## config.mk

```make
export PLATFORM = ihp-sg13g2
export DESIGN_NAME = cmp_seq_ctrl_flat
export DESIGN_NICKNAME = d
export VERILOG_FILES = /design/src/rtl/cmp_seq_ctrl_pkg.sv /design/src/rtl/cmp_seq_ctrl_if.sv /design/src/rtl/cmp_seq_ctrl_bit_eq.sv /design/src/rtl/cmp_seq_ctrl.sv /design/src/flat_wrapper.sv
export SDC_FILE = /design/constraint.sdc
export NUM_CORES = 1
export LEC_CHECK = 0
export BUFFER_PORTS_ARGS = -buffer_cell sg13g2_buf_2
export CAP_MARGIN = 20
export CORE_UTILIZATION = 35
export CTS_BUF_LIST = sg13g2_buf_2
export DETAILED_ROUTE_END_ITERATION = 10
export HOLD_SLACK_MARGIN = 0.12
export PLACE_DENSITY = 0.53
export SYNTH_ARGS = -nofsm -noshare
export SYNTH_HDL_FRONTEND = slang
export SYNTH_SLANG_ARGS = --single-unit
```

## constraint.sdc

```tcl
create_clock -name clk -period 3.8 [get_ports clk]
set_input_delay 0.19 -clock clk [delete_from_list [all_inputs] [get_ports clk]]
set_output_delay 0.19 -clock clk [all_outputs]
set_load 0.02 [all_outputs]
```

## src/rtl/cmp_seq_ctrl_pkg.sv

```systemverilog
// Shared definitions for the bit-serial magnitude comparator: defaults and FSM encoding.
package cmp_seq_ctrl_pkg;

  localparam int DEF_WIDTH      = 8;
  localparam bit DEF_EARLY_EXIT = 1'b1;

  typedef enum logic [1:0] {
    IDLE = 2'd0,
    RUN  = 2'd1,
    DONE = 2'd2
  } state_t;

endpackage

```

## src/rtl/cmp_seq_ctrl_if.sv

```systemverilog
// Request/result bundle between a requester (master) and the comparator (slave).
// Handshake: start is sampled only while busy=0; once accepted, start is ignored
// until done has pulsed and busy has fallen back to 0.
interface cmp_seq_ctrl_if import cmp_seq_ctrl_pkg::*; #(
  parameter int WIDTH = DEF_WIDTH
);

  logic             start;
  logic [WIDTH-1:0] a_in;
  logic [WIDTH-1:0] b_in;
  logic             busy;
  logic             done;
  logic             eq;
  logic             gt;
  logic             lt;

  modport master (output start, a_in, b_in, input busy, done, eq, gt, lt);
  modport slave  (input start, a_in, b_in, output busy, done, eq, gt, lt);

endinterface

```

## src/rtl/cmp_seq_ctrl_bit_eq.sv

```systemverilog
// Single-bit equality cell, time-shared over all operand bit positions.
module bit_eq (
  input  logic a,
  input  logic b,
  output logic equal
);

  assign equal = ~(a ^ b);

endmodule

```

## src/rtl/cmp_seq_ctrl.sv

```systemverilog
// Bit-serial unsigned comparator: scans latched operands MSB first, one bit per
// cycle, and reports eq/gt/lt with a one-cycle done pulse.
module cmp_seq_ctrl import cmp_seq_ctrl_pkg::*; #(
  parameter int WIDTH      = DEF_WIDTH,
  parameter bit EARLY_EXIT = DEF_EARLY_EXIT
) (
  input  logic           clk,
  input  logic           reset,
  cmp_seq_ctrl_if.slave  bus,
  output state_t         dbg_state
);

  localparam int             IW      = $clog2(WIDTH);
  localparam logic [IW-1:0]  IDX_MSB = IW'(WIDTH - 1);

  state_t           state;
  logic [IW-1:0]    idx;
  logic [WIDTH-1:0] a_q;
  logic [WIDTH-1:0] b_q;
  logic             mm_seen;
  logic             mm_gt;
  logic             busy_q;
  logic             done_q;
  logic             eq_q;
  logic             gt_q;
  logic             lt_q;

  logic a_bit;
  logic b_bit;
  logic bit_equal;
  logic hit;
  logic finish;
  logic res_gt;
  logic res_lt;

  assign a_bit = a_q[idx];
  assign b_bit = b_q[idx];

  bit_eq u_bit_eq (
    .a     (a_bit),
    .b     (b_bit),
    .equal (bit_equal)
  );

  // The first mismatch decides the result; a remembered one wins over the current bit.
  assign hit    = mm_seen | ~bit_equal;
  assign finish = (idx == '0) | (EARLY_EXIT & ~bit_equal);
  assign res_gt = hit & (mm_seen ? mm_gt  : a_bit);
  assign res_lt = hit & (mm_seen ? ~mm_gt : b_bit);

  always_ff @(posedge clk or posedge reset) begin
    if (reset) begin
      state   <= IDLE;
      idx     <= '0;
      a_q     <= '0;
      b_q     <= '0;
      mm_seen <= 1'b0;
      mm_gt   <= 1'b0;
      busy_q  <= 1'b0;
      done_q  <= 1'b0;
      eq_q    <= 1'b0;
      gt_q    <= 1'b0;
      lt_q    <= 1'b0;
    end else begin
      case (state)
        IDLE: begin
          done_q <= 1'b0;
          if (bus.start) begin
            a_q     <= bus.a_in;
            b_q     <= bus.b_in;
            idx     <= IDX_MSB;
            eq_q    <= 1'b0;
            gt_q    <= 1'b0;
            lt_q    <= 1'b0;
            mm_seen <= 1'b0;
            mm_gt   <= 1'b0;
            busy_q  <= 1'b1;
            state   <= RUN;
          end
        end
        RUN: begin
          if (finish) begin
            eq_q   <= ~hit;
            gt_q   <= res_gt;
            lt_q   <= res_lt;
            done_q <= 1'b1;
            state  <= DONE;
          end else begin
            idx <= idx - 1'b1;
            if (!bit_equal && !mm_seen) begin
              mm_seen <= 1'b1;
              mm_gt   <= a_bit;
            end
          end
        end
        DONE: begin
          done_q <= 1'b0;
          busy_q <= 1'b0;
          state  <= IDLE;
        end
        default: state <= IDLE;
      endcase
    end
  end

  assign bus.busy  = busy_q;
  assign bus.done  = done_q;
  assign bus.eq    = eq_q;
  assign bus.gt    = gt_q;
  assign bus.lt    = lt_q;
  assign dbg_state = state;

endmodule

```

## src/flat_wrapper.sv

```systemverilog
// flat-port wrapper written by rule: the top's interface ports become plain ports
module cmp_seq_ctrl_flat import cmp_seq_ctrl_pkg::*;
#(
  parameter int WIDTH      = DEF_WIDTH,
  parameter bit EARLY_EXIT = DEF_EARLY_EXIT
)
  (clk, reset, dbg_state, bus_start, bus_a_in, bus_b_in, bus_busy, bus_done, bus_eq, bus_gt, bus_lt);
  cmp_seq_ctrl_if #(.WIDTH(WIDTH)) bus_i ();
  input  logic clk;
  input  logic reset;
  output state_t dbg_state;
  input wire logic [$bits(bus_i.start)-1:0] bus_start;
  input wire logic [$bits(bus_i.a_in)-1:0] bus_a_in;
  input wire logic [$bits(bus_i.b_in)-1:0] bus_b_in;
  output wire logic [$bits(bus_i.busy)-1:0] bus_busy;
  output wire logic [$bits(bus_i.done)-1:0] bus_done;
  output wire logic [$bits(bus_i.eq)-1:0] bus_eq;
  output wire logic [$bits(bus_i.gt)-1:0] bus_gt;
  output wire logic [$bits(bus_i.lt)-1:0] bus_lt;
  assign bus_i.start = bus_start;
  assign bus_i.a_in = bus_a_in;
  assign bus_i.b_in = bus_b_in;
  assign bus_busy = bus_i.busy;
  assign bus_done = bus_i.done;
  assign bus_eq = bus_i.eq;
  assign bus_gt = bus_i.gt;
  assign bus_lt = bus_i.lt;
  cmp_seq_ctrl #(.WIDTH(WIDTH), .EARLY_EXIT(EARLY_EXIT)) u_core (.clk(clk), .reset(reset), .bus(bus_i), .dbg_state(dbg_state));
endmodule
```

======== Yosys cells after proc, flatten, opt, wreduce, memory -nomap -nowiden ========
Index checks and enable logic that the tools add are counted.
Widths: inputs -> output; s select.
storage, ports and cells
  bits in registers ....................... 28
  input bits .............................. 19
  output and inout port bits .............. 7
operators by class
  $add $sub $neg .......................... 1
  magnitude comparators ................... 1
  equal/unequal tests ..................... 6
  multiplexer cells ....................... 29
  bitwise logic cells ..................... 7
  reductions and logical operators ........ 15
operator list
  operator             count
  $mux 1               14
  $pmux 1 s2           7
  $reduce_and 2->1     4
  $bmux 1 s3           2
  $mux 3               2
  $pmux 3 s2           1
  $reduce_and 3->1     2
  $reduce_bool 2->1    3
  $lt 3x4->1 const B   1
  $mux 2               2
  $ne 2x1->1 const B   2
  $ne 2x2->1 const B   2
  $pmux 2 s2           1
  $reduce_and 4->1     1
  $logic_not 3->1      1
  $sub 3x1->3 const B  1
  $and 1x1->1          2
  $eq 2x1->1 const B   1
  $eq 2x2->1 const B   1
  $logic_not 2->1      1
  $not 1->1            2
  $or 1x1->1           2
  $reduce_or 2->1      1
  $logic_and 1x1->1    1
  other kinds (2)      2

======== Depth between registers and ports, before layout ========
Gate-level depths: netlist of the first run.
  depth after elaboration ................. 7
  gate-level depth with buffers ........... 6

======== Modules after synthesis ========
From an unflattened synthesis of the first run, not the netlist that was laid out.
second synthesis, totals
  cell total of the unflattened synthesis .. 99
  area, all modules ....................... 2342.4 µm²
modules (own cells, without submodules)
  module        instances  cells an instance  area an instance (µm²)  seq. area each (µm²)
  cmp_seq_ctrl  1          98                 2327.9                  1371.7
  bit_eq        1          1                  14.5                    0.0

======== Least setup slack after synthesis of the first run ========
No wires, ideal clock.
  path kind ............................... reg2reg
  from .................................... register u_core.idx[0]
  to ...................................... register u_core.idx[1]
  setup time .............................. 0.140 ns
  arrival ................................. 1.093 ns
  setup slack ............................. 2.567 ns
  cell stages (with the launch flop) ...... 7
  buffers on the path ..................... 1
  cells stage by stage .................... dfrbpq_1 -> buf_16 -> mux4_1 -> mux2_2 -> xnor2_1 -> a21oi_2 -> a221oi_1
between the ends
  word-level cells in the longest chain between the ends .. 6
  elaborated cells on any way between the ends .. 12
  those cells by class .................... add/sub: 1; eq/ne: 1; mux: 6; bitwise: 2; reduce/logical: 2
ends and longest elaborated chain
  what                           line                                    RTL
  start, declared                cmp_seq_ctrl.sv:17                      logic [IW-1:0] idx;
  start signal, assigned         cmp_seq_ctrl.sv:89                      idx <= idx - 1'b1;
  $bmux 1 s3 (on tied branches)  cmp_seq_ctrl.sv:36, cmp_seq_ctrl.sv:37
  $mux 1 (on tied branches)      cmp_seq_ctrl.sv:36, cmp_seq_ctrl.sv:37
  $xor 1x1->1                    cmp_seq_ctrl_bit_eq.sv:8                assign equal = ~(a ^ b);
  $or 1x1->1                     cmp_seq_ctrl.sv:47                      assign finish = (idx == '0) | (EARLY_EXIT & ~bit_equal);
  $ne 2x2->1 (no line)           --
  $reduce_and 3->1 (no line)     --
Several ways; a longest one is shown, not always the timed one. The select of a mux whose other input is x is not followed.
A chain may end at the register's enable or synchronous reset.

======== Final worst setup path of the first run ========
  from .................................... register u_core.idx[0]
  to ...................................... register u_core.lt_q (netlist: u_core.bus.lt)
between the ends
  word-level cells in the longest chain between the ends .. 7
  elaborated cells on any way between the ends .. 14
  those cells by class .................... eq/ne: 1; mux: 7; bitwise: 4; reduce/logical: 2
ends and longest elaborated chain
  what                           line                                    RTL
  $bmux 1 s3 (on tied branches)  cmp_seq_ctrl.sv:36, cmp_seq_ctrl.sv:37
  $mux 1 (on tied branches)      cmp_seq_ctrl.sv:36, cmp_seq_ctrl.sv:37
  $xor 1x1->1                    cmp_seq_ctrl_bit_eq.sv:8
  $or 1x1->1                     cmp_seq_ctrl.sv:46                      assign hit = mm_seen | ~bit_equal;
  $and 1x1->1                    cmp_seq_ctrl.sv:49                      assign res_lt = hit & (mm_seen ? ~mm_gt : b_bit);
  $mux 1                         cmp_seq_ctrl.sv:82                      if (finish) begin
  $pmux 1 s2                     cmp_seq_ctrl.sv:65                      case (state)
  end signal, assigned           cmp_seq_ctrl.sv:85                      lt_q <= res_lt;
  end, declared                  cmp_seq_ctrl.sv:26                      logic lt_q;
Several ways; a longest one is shown, not always the timed one. The select of a mux whose other input is x is not followed.

==> impl_metrics.csv, run 1 <==
group,metric,value,unit
clocking,h-tree-depth,2,
setup_path,path_max_fanout,8,
placed_design,port_buffers,25,
drt,vias,818,
clocking,cts_buffers,5,
clocking,path_clk_slew,0.08,ns
synthesis,ys_seq_elements,28,
synthesis,yosys_warnings,1,
synthesis,ys_types,23,
sta,clock_skew,0.00628,ns
worst_hold_path,worstHoldEndpoint,"u_core.b_q[5]",
clocking,cts_setup_buffers,0,
setup_path,reg2regPathDepth,5,
power,p_leak,253,nW
placed_design,dp_slack,2.34,ns
synthesis,syn-num-nets,117,
global_routing,grt-busiest-layer,"Metal2",
worst_hold_path,min_delay_path_depth,2,
die,rows,21,
global_routing,use_metal2,0.0877,
sta,fmax,684,MHz
synthesis,synth_top_area_frac,0.588,
synthesis,synth_area_per_cell,23.8,um^2
run,timing.max_cap.violations,0,
clocking,cts.sinks,28,
setup_path,rrSetupSlack,2.34,ns
die,fp.dieArea,0.0136,mm^2
global_routing,metal3_usage,0.0661,
cells_and_area,final_common_cell,"buf_2",
synthesis,seq_area_frac_synth,0.588,
clocking,cts_buffer_depth,2,
sta,grt_setup_unrepaired,"false",
synthesis,synth_area,0.00233,mm^2
sta,drv_fanout,0,
cells_and_area,drive_gt1_frac,0.254,
placed_design,place_congestion,0.489,
cells_and_area,antenna_cells,0,
sta,relSlewSlack,0.872,
worst_hold_path,min_path_type,"in -> reg",
drt,drc_errors,0,
cells_and_area,layout_common_cells,"buf_2 (30), dfrbpq_1 (28), mux2_1 (16), inv_1 (8)",
global_routing,grt_overflow,0,
drt,routed_wl,3.48,mm
sta,worst_pin_slew,0.321,ns
setup_path,worst-endpoint-required,3.89,ns
setup_path,end_kind,"flop",
sta,setup_viol,0,
sta,slew_violations,0,
placed_design,hpwlAfterDp,2.75,mm
synthesis,syn_inst,98,
power,irDropWorstVdd,0.00336,V
die,tap_cells,0,
global_routing,grt_pass1_vias,889,
global_routing,track_usage,0.0378,
die,die_x,117,um
global_routing,grt_use_metal4,0,
clocking,clock_latency,0.21,ns
sta,finalSetupTns,0,ns
drt,first_pass_iters,3,
die,core-area,0.00644,mm^2
global_routing,grt_max_degree,9,
clocking,cts_root_buf,"buf_2",
global_routing,grt_pass1_wl,5.49,mm
worst_hold_path,min_from,"bus_b_in[5]",
synthesis,synth_area_leaders,"dfrbpq_1 (59%), mux2_1 (12%), mux4_1 (6.5%)",
drt,antenna_left,0,
die,ios,26,
drt,via_per_inst,6.29,
drt,wl_per_cell,26.7,um
setup_path,r2r_end,"u_core.bus.lt",
setup_path,r2r-start,"u_core.idx[0]",
global_routing,antenna_found_initial,0,
setup_path,start_kind,"flop",
cells_and_area,nNetsFinal,151,
drt,drt_iter0_markers,51,
sta,finalCriticalPeriod,1.46,ns
sta,fin_crit_sh,0.385,
clocking,cts_tree,"done",
die,start_util,0.362,
clocking,ctsHoldBuffers,0,
setup_path,criticalPathCategory,"reg -> reg",
sta,hold_viol,0,
status,outcome,"complete, no violations",
cells_and_area,syn_to_final_growth,10.6,%
sta,setup_ws,2.34,ns
clocking,cts_resized,0,
die,die_h,117,um
cells_and_area,nFillCells,399,
synthesis,yosys.area.top_type,"dfrbpq_1",
power,powerDensity,396,mW/mm^2
setup_path,crit_arrival,1.56,ns
-- cells by family (layout without fill, tap and decap cells) --
logic type,Yosys count,count (layout),share of synthesized area
AO/OA/AOI/OAI,15,15,0.0762
AND/OR/NAND/NOR,19,19,0.0684
flip-flops,28,28,0.588
multiplexers,22,22,0.207
XOR/XNOR,2,2,0.0124
buffers and inverters,12,44,0.0482
-- how the worst max path moves through the flow --
stage	from	to	slack (ns)	cells after the start
floorplan	u_core.idx[0]	u_core.idx[1]	2.57	6
global placement	u_core.idx[0]	u_core.idx[1]	2.42	5
detailed placement	u_core.idx[0]	u_core.idx[1]	2.34	5
CTS	u_core.idx[0]	u_core.bus.lt	2.33	5
global route	u_core.idx[0]	u_core.idx[1]	2.23	5
finish	u_core.idx[0]	u_core.bus.lt	2.34	5
-- per-stage QoR --
stage | power (mW) | hold slack [ns] | util | instance area (um^2) | std cells
6_report | 1.02 | 0.164 | 0.401 | 2580 | 130
5_1_grt | 1.08 | 0.138 | 0.401 | 2580 | 130
2_1_floorplan | 0.885 | 0.269 | - | 2330 | 98
4_1_cts | 1.03 | 0.150 | 0.401 | 2580 | 130
3_5_place_dp | 0.952 | 0.276 | 0.394 | 2530 | 125
3_3_place_gp | 0.948 | 0.278 | 0.394 | 2530 | 125
-- cells in the mapped netlist (all sizes together) --
library cell	instances
nand2	3
nor3	4
a21o	5
nand2b	2
mux4	4
inv	8
mux2	18
and2	1
a221oi	3
buf	4
a22oi	1
nor2	6
xor2	1
nor4	2
o21ai	3
xnor2	1
dfrbpq	28
nor2b	1
a21oi	3
-- report_power, final --
part           switching (mW)  internal, mW
logic                   0.145         0.180
clock network          0.0569        0.0266
registers              0.0530         0.560
-- state kept, by name, indices dropped and copies added (netlist names) --
signal	flops
u_core.bus.done	1
u_core.bus.lt	1
u_core.bus.eq	1
u_core.mm_seen	1
u_core.b_q	8
u_core.idx	3
u_core.bus.busy	1
u_core.mm_gt	1
u_core.bus.gt	1
u_core.a_q	8
u_core.dbg_state	2
-- routing by layer --
| layer | vias up | part of all wire | routed length (um) |
|---|---|---|---|
| Metal1 | 443 | - | - |
| Metal2 | 360 | 0.51 | 1760 |
| Metal3 | 15 | 0.48 | 1680 |
| Metal4 | 0 | 0.0092 | 32 |
| Metal5 | - | 0 | 0 |
-- critical path, stage by stage (launching register included) --
cell      delay [ns]
dfrbpq_1        0.35
mux4_1          0.29
mux2_2          0.17
xnor2_1         0.23
a21o_1          0.20
a21o_1          0.11
-- final cells by class --
class | count | area (um^2) | area share
sequential | 28 | 1370 | 0.532
inverter | 8 | 43.5 | 0.0169
timing repair buffer | 31 | 270 | 0.105
clock buffer | 5 | 45.4 | 0.0176
multi-input combinational | 58 | 849 | 0.329
Note: power is estimated with default switching activity, not from simulation.
==> run 2: changes to the inputs <==
- ABC_AREA: unset -> 1
- PLACE_DENSITY: 0.53 -> 0.55
- clock period: 3.8 -> 1.25 ns (I/O delays scaled with it)
==> run 2 against run 1 <==
Compared with the run above: critical path depth rose by 7; synthesized area rose by 10%; sequential share of layout area decreased by 10 points; synthesized cell count is 59% higher; first-iteration DRC count up 16%; clock skew up 0.00052 ns; clock power grew to 3.0 times the previous value; hold slack gained 0.029 ns; utilization grew 4.9 points; largest cell class unchanged.
==> impl_metrics.csv, run 2 <==
group,metric,value,unit
cells_and_area,antenna_cells,0,
synthesis,yosys.cell_count.top_type,"nand2_1",
synthesis,synth_common_cells,"nand2_1 (35), dfrbpq_1 (28), inv_1 (15)",
drt,vias,1114,
clocking,cts_tree,"done",
drt,via_per_inst,5.25,
synthesis,syn-num-nets,175,
placed_design,place_congestion,0.475,
global_routing,grt_max_degree,9,
synthesis,ys_seq_elements,28,
setup_path,worst-endpoint-required,1.35,ns
setup_path,crit_arrival,1.29,ns
placed_design,dp_slack,0.0289,ns
global_routing,track_usage,0.0437,
sta,setup_viol,0,
power,switching_share,0.309,
power,irDropWorstVdd,0.0109,V
power,p_int,2.51,mW
global_routing,grt_pass1_vias,1236,
setup_path,crit_chain,"inv_2, nand2_1, inv_1, nand3_1, nand2_2, nand2b_2, nand2_2, buf_1, nor2b_1, a21oi_1, nand2_1, nand2_1",
synthesis,synth_area,0.00257,mm^2
clocking,cts_buffer_depth,2,
sta,drv_fanout,0,
sta,clock_skew,0.00680,ns
placed_design,hpwlAfterDp,3.36,mm
sta,hold_slack,0.193,ns
sta,fmax,839,MHz
global_routing,antenna_found_initial,0,
sta,finalSetupTns,0,ns
cells_and_area,layout_common_cells,"buf_2 (32), nand2_1 (30), dfrbpq_1 (25), nand2_2 (18), dlygate4sd3_1 (16)",
synthesis,ys_types,20,
synthesis,ys.flop_type,"dfrbpq_1",
run,timing.max_cap.violations,0,
sta,hold_viol,0,
power,p_leak,260,nW
clocking,clock_latency,0.21,ns
setup_path,slowest_delay,0.24,ns
setup_path,cpMaxStageDelayCell,"dfrbpq_2",
cells_and_area,nNetsFinal,233,
cells_and_area,final_common_cell,"buf_2",
sta,relSlewSlack,0.908,
synthesis,yosys_warnings,1,
die,ios,26,
synthesis,yosys.area.top_type,"dfrbpq_1",
clocking,cts_root_buf,"buf_2",
setup_path,end_kind,"flop",
die,rows,22,
power,combinationalPowerShare,0.397,
drt,routed_wl,4.27,mm
setup_path,start_kind,"flop",
clocking,path_clk_slew,0.08,ns
power,total_power,3.64,mW
cells_and_area,reg.largest.list,"u_core.a_q x8, u_core.b_q x8, u_core.idx x3",
die,start_util,0.362,
setup_path,crit_path_frequent_cell,"nand2_1",
synthesis,synth_top_area_frac,0.534,
die,fp.dieArea,0.0146,mm^2
sta,slew_violations,0,
worst_hold_path,min_path_type,"in -> async",
sta,grt_setup_unrepaired,"true",
clocking,cts.sinks,28,
drt,drt_iter0_markers,59,
global_routing,grt_pass1_wl,7.16,mm
setup_path,critical_path.top_delay_family,"simple AND/OR/NAND/NOR gates",
drt,first_pass_iters,4,
die,core-area,0.00711,mm^2
die,die_h,121,um
global_routing,grt_overflow,0,
drt,drc_errors,0,
sta,setup_ws,0.0585,ns
drt,wl_per_cell,20.1,um
power,power_frac_seq,0.533,
synthesis,synth_area_per_cell,16.5,um^2
setup_path,criticalPathCategory,"reg -> reg",
synthesis,synth_area_leaders,"dfrbpq_1 (53%), nand2_1 (9.9%), mux2_1 (7.1%)",
clocking,h-tree-depth,2,
die,die_x,121,um
sta,finalCriticalPeriod,1.19,ns
synthesis,syn_inst,156,
synthesis,seq_area_frac_synth,0.534,
sta,fin_crit_sh,0.953,
placed_design,port_buffers,25,
power,p_sw,1.12,mW
setup_path,path_max_fanout,6,
die,tap_cells,0,
status,outcome,"complete, no violations",
sta,worst_pin_slew,0.231,ns
drt,antenna_left,0,
setup_path,critPathBufInv,3,
cells_and_area,drive_gt1_frac,0.316,
clocking,cts_buffers,5,
power,clkPwrFrac,0.070,
cells_and_area,syn_to_final_growth,24.1,%
power,powerDensity,1140,mW/mm^2
run 2: area by class of cell:
type / count / area (um^2)
inverter: 19 / 114
clock buffer: 5 / 45.4
multi-input combinational: 105 / 1040
fill: 447 / 3910
sequential: 28 / 1380
timing repair buffer: 55 / 617
run 2: worst reg2reg max path: cells and delay by family, from the launching register on:
family / cells / stage delay, ns
and+or+nand+nor: 8 / 0.56
DFF: 1 / 0.24
buffers and inverters: 3 / 0.18
AOI/OAI and AO/OA: 1 / 0.10
run 2: power by group through the flow:
stage | combinational [mW] | clock, mW | sequential [mW]
floorplan | 1.02 | 0 | 1.97
global placement | 1.32 | 0 | 1.95
detailed placement | 1.33 | 0 | 1.96
CTS | 1.37 | 0.269 | 1.93
global route | 1.62 | 0.302 | 1.97
finish | 1.44 | 0.255 | 1.94
run 2: layer usage:
layer	track usage	wire length, um	vias to the layer above
Metal1	-	-	629
Metal2	0.110	2350	481
Metal3	0.0696	1890	4
Metal4	0	22	0
Metal5	0	0	-
run 2: kinds of logic (layout without fill, tap and decap cells):
logic type,Yosys count,count (layout),synth area share
DFF,28,28,0.534
AOI/OAI and AO/OA,22,22,0.0797
and+or+nand+nor,73,73,0.244
muxes,10,10,0.0706
buffers and inverters,23,79,0.0720
run 2: worst paths after layout:
kind	end	cells past startpoint	slack (ns)	start
max	u_core.bus.gt	12	0.06	u_core.idx[1]
min	u_core.idx[2]	2	0.19	reset
max reg2reg	u_core.bus.gt	12	0.06	u_core.idx[1]
min reg2reg	u_core.mm_gt	1	0.29	u_core.mm_gt
max in group asynchronous	u_core.b_q[2]	3	0.75	reset
min in group clk	u_core.bus.lt	7	0.21	bus_start
run 2: metrics by stage:
step / instance area, um^2 / util / std cells
after floorplan: 2570 / - / 156
after global placement: 2830 / 0.398 / 189
after detailed placement: 2830 / 0.398 / 189
after CTS: 3130 / 0.441 / 210
after global routing: 3190 / 0.449 / 212
final: 3190 / 0.449 / 212
run 2: timing repair:
item | 4_1_cts | 5_1_grt
hold buffers | 16 | 0
setup buffers | 0 | 2
endpoints found under the hold margin | 16 | 0
gates resized for setup | 1 | 11
setup endpoints to repair | 2 | 7
pin swaps | 0 | 6
==> run 3: changes to the inputs <==
- GPL_TIMING_DRIVEN: unset -> 0
- PLACE_DENSITY: 0.55 -> unset
- PLACE_DENSITY_LB_ADDON: unset -> 0.2
==> run 3 against run 2 <==
Compared with the run above: die area stayed put; first-iteration DRC count is 22% lower; cell count is 0.47% higher; critical endpoint is now u_core.idx[1]; sequential share of layout area is 0.73 points lower; largest power group unchanged; highest routed layer unchanged; setup slack worse by 0.040 ns; global-route usage hardly changed; via count is 1.3% higher.
==> impl_metrics.csv, run 3 (same netlist as run 2, synthesis figures left out) <==
group,metric,value,unit
die,ios,26,
cells_and_area,layout_common_cells,"buf_2 (35), nand2_1 (32), dfrbpq_1 (26), nand2_2 (16), dlygate4sd3_1 (16)",
sta,fin_crit_sh,0.985,
placed_design,port_buffers,25,
die,start_util,0.362,
clocking,cts_buffer_depth,2,
power,total_power,3.71,mW
setup_path,worst-endpoint-required,1.33,ns
global_routing,grt_pass1_wl,7.05,mm
die,core-area,0.00711,mm^2
run,timing.max_cap.violations,0,
placed_design,place_congestion,0.482,
setup_path,cpMaxStageDelayCell,"dfrbpq_2",
setup_path,slowest_delay,0.22,ns
sta,grt_setup_unrepaired,"true",
drt,vias,1128,
setup_path,end_kind,"flop",
sta,hold_viol,0,
global_routing,grt_pass1_vias,1198,
cells_and_area,post-route-cell-area,0.00324,mm^2
sta,drv_fanout,0,
worst_hold_path,min_path_type,"in -> reg",
clocking,cts.sinks,28,
drt,first_pass_iters,4,
drt,drc_errors,0,
clocking,h-tree-depth,2,
die,fp.dieArea,0.0146,mm^2
power,p_leak,262,nW
drt,via_per_inst,5.30,
sta,fmax,812,MHz
global_routing,antenna_found_initial,0,
power,powerDensity,1150,mW/mm^2
cells_and_area,antenna_cells,0,
cells_and_area,syn_to_final_growth,26.1,%
clocking,clock_latency,0.21,ns
global_routing,grt_max_degree,9,
sta,worst_pin_slew,0.236,ns
drt,routed_wl,4.41,mm
clocking,cts_buffers,5,
placed_design,place_area,0.00286,mm^2
status,outcome,"complete, no violations",
cells_and_area,nNetsFinal,234,
sta,relSlewSlack,0.906,
sta,slew_violations,0,
cells_and_area,reg.largest.list,"u_core.a_q x8, u_core.b_q x8, u_core.idx x3",
die,tap_cells,0,
sta,setup_viol,0,
drt,drt_iter0_markers,46,
cells_and_area,drive_gt1_frac,0.310,
setup_path,start_kind,"flop",
setup_path,path_max_fanout,8,
die,rows,22,
sta,clock_skew,0.00173,ns
global_routing,grt_overflow,0,
clocking,cts_root_buf,"buf_2",
sta,setup_ws,0.0186,ns
die,die_x,121,um
power,irDropWorstVdd,0.00586,V
sta,finalCriticalPeriod,1.23,ns
die,die_h,121,um
setup_path,critPathLaunch,"u_core.idx[2]",
clocking,path_clk_slew,0.08,ns
drt,wl_per_cell,20.7,um
setup_path,r2r-start,"u_core.idx[2]",
global_routing,track_usage,0.0440,
setup_path,criticalPathCategory,"reg -> reg",
setup_path,crit_arrival,1.31,ns
clocking,cts_tree,"done",
cells_and_area,final_common_cell,"buf_2",
setup_path,crit_chain,"buf_16, buf_16, o21ai_1, nand2_1, nand2_1, a21oi_2, nand2_2, nand3_1, nand2b_2, nand2_2, o21ai_1",
drt,antenna_left,0,
placed_design,dp_slack,-0.171,ns
placed_design,hpwlAfterDp,3.32,mm
worst_hold_path,min_from,"bus_start",
-- run 3: per-layer routing --
layer | up-vias | wire length (um) | global-route usage
Metal5 | - | 0 | 0
Metal1 | 631 | - | -
Metal4 | 0 | 44 | 0
Metal3 | 6 | 1930 | 0.0736
Metal2 | 491 | 2430 | 0.106
-- run 3: final cells by class --
| class | instances | area, um^2 |
|---|---|---|
| fill | 430 | 3860 |
| sequential | 28 | 1380 |
| multi-input combinational | 105 | 1030 |
| timing repair buffer | 52 | 611 |
| inverter | 19 | 114 |
| buffer | 4 | 70.8 |
| clock buffer | 5 | 45.4 |
-- run 3: worst paths after layout --
path                                 end  slack (ns)  depth (start not counted)
setup reg to reg           u_core.idx[1]        0.02                         11
hold reg to reg             u_core.mm_gt        0.29                          1
hold / removal             u_core.bus.gt        0.21                          7
max in group asynchronous  u_core.a_q[2]        0.78                          4
min in group asynchronous  u_core.idx[2]        0.36                          4
setup / recovery           u_core.idx[1]        0.02                         11
-- run 3: report_power, final --
part | switching (mW) | internal [mW]
registers | 0.164 | 1.76
logic | 0.793 | 0.735
clock network | 0.178 | 0.0809
-- run 3: repair_timing --
item | in CTS | in global routing
resized for setup | 4 | 8
hold endpoints to repair | 16 | 0
pin swaps | 2 | 4
setup endpoints to repair | 9 | 17
hold buffers | 16 | 0
setup buffers | 1 | 2
-- run 3: critical path, delay by kind of cell (launching register included) --
kind / cells / cell delay [ns]
simple gates: 6 / 0.51
buf+inv: 2 / 0.15
compound gates: 3 / 0.21
flops: 1 / 0.22
-- run 3: through the flow --
step	utilization	std cells	setup TNS, ns	hold WS, ns
floorplan	-	156	0	0.162
global placement	0.394	181	0	0.230
detailed placement	0.402	189	-1.21	0.231
CTS	0.449	211	0	0.190
global route	0.456	213	-0.615	0.194
finish	0.456	213	0	0.209
